--- src/rtl/imem_loader.sv ---
// imem_loader: assembles a length-prefixed byte stream into 32-bit little-endian words
// and writes them into instruction memory from word 0, holding the CPU in reset meanwhile.
`timescale 1ns/1ps
module imem_loader #(
  parameter int unsigned ADDR_W = 6,
  parameter int unsigned DATA_W = 32
) (
  input  logic              clk,
  input  logic              reset,
  input  logic              start,
  input  logic              in_valid,
  input  logic [7:0]        in_byte,
  output logic              in_ready,
  output logic              wr_en,
  output logic [ADDR_W-1:0] wr_addr,
  output logic [DATA_W-1:0] wr_data,
  output logic              cpu_hold,
  output logic              done,
  output logic              error,
  output logic [ADDR_W:0]   words_loaded
);

  localparam int unsigned DEPTH = 2 ** ADDR_W;
  localparam int unsigned LEN_W = 16;

  typedef enum logic [2:0] {
    IDLE   = 3'd0,
    LEN_LO = 3'd1,
    LEN_HI = 3'd2,
    DATA   = 3'd3,
    WRITE  = 3'd4,
    DONE   = 3'd5,
    ERR    = 3'd6
  } state_t;

  state_t           state;
  logic [LEN_W-1:0] len;
  logic [1:0]       byte_idx;

  logic             accept_c;
  logic [LEN_W-1:0] len_full_c;
  logic [LEN_W-1:0] next_count_c;

  // Handshake and helper values derived from current registers
  assign accept_c     = in_valid & in_ready;
  assign len_full_c   = {in_byte, len[7:0]};
  assign next_count_c = LEN_W'(words_loaded) + LEN_W'(1);

  // Session FSM; every output is a register updated alongside the state
  always_ff @(posedge clk or posedge reset) begin
    if (reset) begin
      state        <= IDLE;
      len          <= '0;
      byte_idx     <= '0;
      in_ready     <= 1'b0;
      wr_en        <= 1'b0;
      wr_addr      <= '0;
      wr_data      <= '0;
      cpu_hold     <= 1'b0;
      done         <= 1'b0;
      error        <= 1'b0;
      words_loaded <= '0;
    end else begin
      case (state)
        IDLE, DONE, ERR: begin
          if (start) begin
            state        <= LEN_LO;
            done         <= 1'b0;
            error        <= 1'b0;
            words_loaded <= '0;
            wr_addr      <= '0;
            byte_idx     <= '0;
            len          <= '0;
            in_ready     <= 1'b1;
            cpu_hold     <= 1'b1;
          end
        end

        LEN_LO: begin
          if (accept_c) begin
            len[7:0] <= in_byte;
            state    <= LEN_HI;
          end
        end

        LEN_HI: begin
          if (accept_c) begin
            len <= len_full_c;
            if (len_full_c == '0) begin
              state    <= DONE;
              done     <= 1'b1;
              in_ready <= 1'b0;
              cpu_hold <= 1'b0;
            end else if (len_full_c > LEN_W'(DEPTH)) begin
              state    <= ERR;
              error    <= 1'b1;
              in_ready <= 1'b0;
              cpu_hold <= 1'b0;
            end else begin
              state <= DATA;
            end
          end
        end

        DATA: begin
          if (accept_c) begin
            wr_data[{byte_idx, 3'b000} +: 8] <= in_byte;
            byte_idx <= byte_idx + 2'd1;
            if (byte_idx == 2'd3) begin
              state    <= WRITE;
              wr_en    <= 1'b1;
              in_ready <= 1'b0;
            end
          end
        end

        WRITE: begin
          wr_en        <= 1'b0;
          wr_addr      <= wr_addr + ADDR_W'(1);
          words_loaded <= words_loaded + (ADDR_W + 1)'(1);
          byte_idx     <= '0;
          if (next_count_c == len) begin
            state    <= DONE;
            done     <= 1'b1;
            cpu_hold <= 1'b0;
          end else begin
            state    <= DATA;
            in_ready <= 1'b1;
          end
        end

        default: begin
          state    <= IDLE;
          in_ready <= 1'b0;
          wr_en    <= 1'b0;
          cpu_hold <= 1'b0;
        end
      endcase
    end
  end

endmodule

--- config.mk ---
export PLATFORM = asap7
export DESIGN_NAME = imem_loader
export DESIGN_NICKNAME = d
export VERILOG_FILES = /design/src/rtl/imem_loader.sv
export SDC_FILE = /design/constraint.sdc
export NUM_CORES = 1
export LEC_CHECK = 0
export BUFFER_PORTS_ARGS = -buffer_cell BUFx4_ASAP7_75t_R
export CAP_MARGIN = 20
export CORE_UTILIZATION = 40
export CORNER = TC
export CTS_CLUSTER_SIZE = 28
export DETAILED_ROUTE_END_ITERATION = 8
export PLACE_DENSITY = 0.69
export RECOVER_POWER = 50
export SYNTH_ARGS = -nofsm -noshare
export SYNTH_HDL_FRONTEND = slang
export SYNTH_SLANG_ARGS = --single-unit
--- constraint.sdc ---
# times in ps, capacitances in fF
create_clock -name clk -period 370 [get_ports clk]
set_input_delay 18.5 -clock clk [delete_from_list [all_inputs] [get_ports clk]]
set_output_delay 18.5 -clock clk [all_outputs]
set_load 10 [all_outputs]
==> impl_metrics.py <==
metrics = {
    "power_and_ir_drop": {
        "power_frac_seq_pct": 29.4,
        "power.density_nw_per_um2": 18060,
        "p_int_mw": 0.6622,
        "p_comb_share_pct": 57.5,
        "max-vdd-ir-drop_mv": 4.019,
        "switching_share_pct": 47.44,
        "p_switching_mw": 0.5977,
        "p_leak_nw": 51.27,
        "p_clk_share_pct": 13.1,
    },
    "logic_synthesis": {
        "synth_cells": 412,
        "yosys_most_used_dff": "DFFASRHQNx1",
        "synth_area_per_cell_um2": 0.1379,
        "synth_common_cells": "INVx1, DFFASRHQNx1, AO21x1, NOR2x1, BUFx2",
        "postSynth.asyncResetShare_pct": 100.0,
        "yosys_warnings": 1,
        "ys_seq_area_share_pct": 47.37,
        "synthesis.area_um2": 56.82,
        "synth_cell_types": 34,
        "synthMostInstantiatedCell": "INVx1",
        "synth_top_area_cell": "DFFASRHQNx1",
        "synth.top_cell.area_share_pct": 47.37,
        "ys_ff_latch": 71,
        "synth_area_leaders": "DFFASRHQNx1, AO21x1, INVx1",
    },
    "global_routing": {
        "gr-total-overflow": 0,
        "grt_pass1_wl_mm": 1.910,
        "grt_max_degree": 40,
        "grt_usage_pct": 7.720,
        "first_global_vias": 3778,
    },
    "timing": {
        "period_minus_slack_ps": 351.2,
        "skew_ps": 3.827,
        "period_share_pct": 94.91,
        "slew_viol_final": 0,
        "hold_viol": 0,
        "tightestPinTransition_ps": 279.7,
        "clock.fmax_ghz": 2.848,
        "maxSlewHeadroom_pct": 12.59,
        "setup_tns_ps": 0,
        "rsz0062_at_grt": "no",
        "hold_ws_ps": 6.014,
        "finalSetupViolCount": 0,
    },
    "die": {
        "die-area_um2": 193.7,
        "core-area_um2": 137.9,
        "die_h_um": 13.92,
        "start_util_pct": 41.19,
        "io_pins": 62,
        "core.rowCount": 43,
        "die_w_um": 13.92,
    },
    "worst_hold_path": {
        "min_from": "in_byte[3]",
        "hp-class": "input port to flop",
    },
    "critical_path": {
        "crit_path_start": "words_loaded[0]",
        "path_max_fanout": 5,
        "r2r_slack_ps": 19,
        "worstPathRequired_ps": 415,
        "worstPathArrival_ps": 396,
        "critPathLaunchType": "flop",
        "rr_startpoint": "words_loaded[0]",
        "critPathKind": "flop to flop",
        "cp-end-kind": "flop",
    },
    "detailed_routing": {
        "wl_m2_um": 479,
        "wl_m4_um": 103,
        "viasPerCell": 6.293,
        "vias": 4059,
        "drtAntennaViolNets": 0,
        "post-route-drc-count": 0,
        "wl_per_cell_um": 1.840,
        "drt_iter0_markers": 109,
        "drtPass1Iterations": 4,
        "finalWirelength_mm": 1.187,
        "wl_m3_um": 583,
    },
    "clock_tree": {
        "root_buffer": "BUFx4",
        "clk_pin_slew_ps": 24,
        "clockBufferDepth": 2,
        "cts_tree": "done",
        "clock-sinks": 71,
        "numCtsBuffers": 9,
        "cts_max_level": 3,
        "clk_latency_ps": 63,
    },
    "cells_and_area": {
        "seq_area_um2": 26.91,
        "multi_input_area_um2": 24.80,
        "n_antenna_cell": 0,
        "fillers": 746,
        "final_nets": 566,
        "syn_to_final_growth_pct": 22.81,
        "drive_gt1_share_pct": 26.30,
    },
    "outcome": {
        "status": "completed",
    },
    "placement": {
        "io_buffers": 61,
        "place_congestion": 0.5643,
        "post-dp-hpwl_um": 858.2,
    },
    "flow_run": {
        "maxCapViolCount": 0,
    },
}
==> per-layer routing <==
metal	global-route usage [%]	up-vias	part of all wire, %
M6	0	0	0
M7	0	-	0
M1	-	1576	-
M5	1.605	0	1.6
M4	3.365	28	8.7
M3	15.17	204	49
M2	17.73	2251	40
==> power by group through the flow <==
| stage | Combinational (mW) | Clock [mW] | Sequential [mW] |
|---|---|---|---|
| 3_3_place_gp | 0.735 | 0 | 0.375 |
| 2_1_floorplan | 0.599 | 0 | 0.365 |
| 6_report | 0.725 | 0.165 | 0.370 |
| 5_1_grt | 0.752 | 0.175 | 0.375 |
| 4_1_cts | 0.744 | 0.168 | 0.370 |
| 3_5_place_dp | 0.740 | 0 | 0.375 |
==> path summary, 6_finish.rpt <==
kind	end	cells past startpoint
max reg2reg	state[2]	6
min reg2reg	len[15]	2
min	wr_data[27]	3
max in group asynchronous	wr_data[2]	4
min in group asynchronous	wr_data[23]	3
max	state[2]	6
==> cell usage in the layout (no fill, tap or decap), types with 3 or more instances in the layout <==
cell type	n
AND2x2	9
AND3x1	15
AND4x1	11
AO21x1	58
AO22x1	11
AO32x1	3
AOI21x1	9
AOI22x1	4
BUFx2	36
BUFx3	11
BUFx4	45
DFFASRHQNx1	71
INVx1	78
NAND2x1	8
NOR2x1	39
NOR3x1	3
OA21x2	16
OAI21x1	7
OR2x2	6
OR3x1	12
OR4x1	3
OR5x1	5
TIEHIx1	71
XNOR2x2	6
XOR2x2	4
==> registers in the layout (all words and copies together), names as in the netlist <==
signal and count:
in_ready 1, wr_en 1, error 1, done 1, words_loaded 7, state 3
len 16, cpu_hold 1, wr_data 32, wr_addr 6, byte_idx 2
==> logic make-up after synthesis <==
logic type	synth area share [%]
compound gates	21.79
simple gates	18.50
xor+xnor	3.131
flops	47.37
other cells	0.07698
buf+inv	8.904
fa+ha+maj	0.2309
==> critical path, cell delays in order, from the launching register on <==
cell,delay [ps]
DFFASRHQNx1,85
OR5x1,70
OA31x2,32
OR4x1,36
OR5x1,61
OR2x2,32
AOI22x1,14
==> metrics by stage <==
stage	util, %	power (mW)	worst slack (ps)	instance area (um^2)	cells
2_1_floorplan	-	0.9643	33.26	59.88	482
3_3_place_gp	49.37	1.110	24.22	68.09	620
3_5_place_dp	49.37	1.116	18.68	68.09	620
4_1_cts	51.18	1.282	19.92	70.60	645
5_1_grt	50.59	1.303	12.97	69.78	645
6_report	50.59	1.260	18.85	69.78	645
==> what timing repair did <==
action                                 in CTS  in global routing
resized for setup                           0                  0
setup buffers                               0                  0
endpoints found under the hold margin      71                  0
hold buffers                                9                  0
==> area by class of cell <==
cell class / instances / area share [%]
Clock inverter: 3 / 0.3970
Multi-Input combinational cell: 241 / 35.54
Tap cell: 86 / 3.594
Clock buffer: 13 / 2.257
Sequential cell: 71 / 38.57
Inverter: 78 / 4.889
Timing Repair Buffer: 82 / 10.30
Tie cell: 71 / 4.450
(Power assumes the default switching activity.)
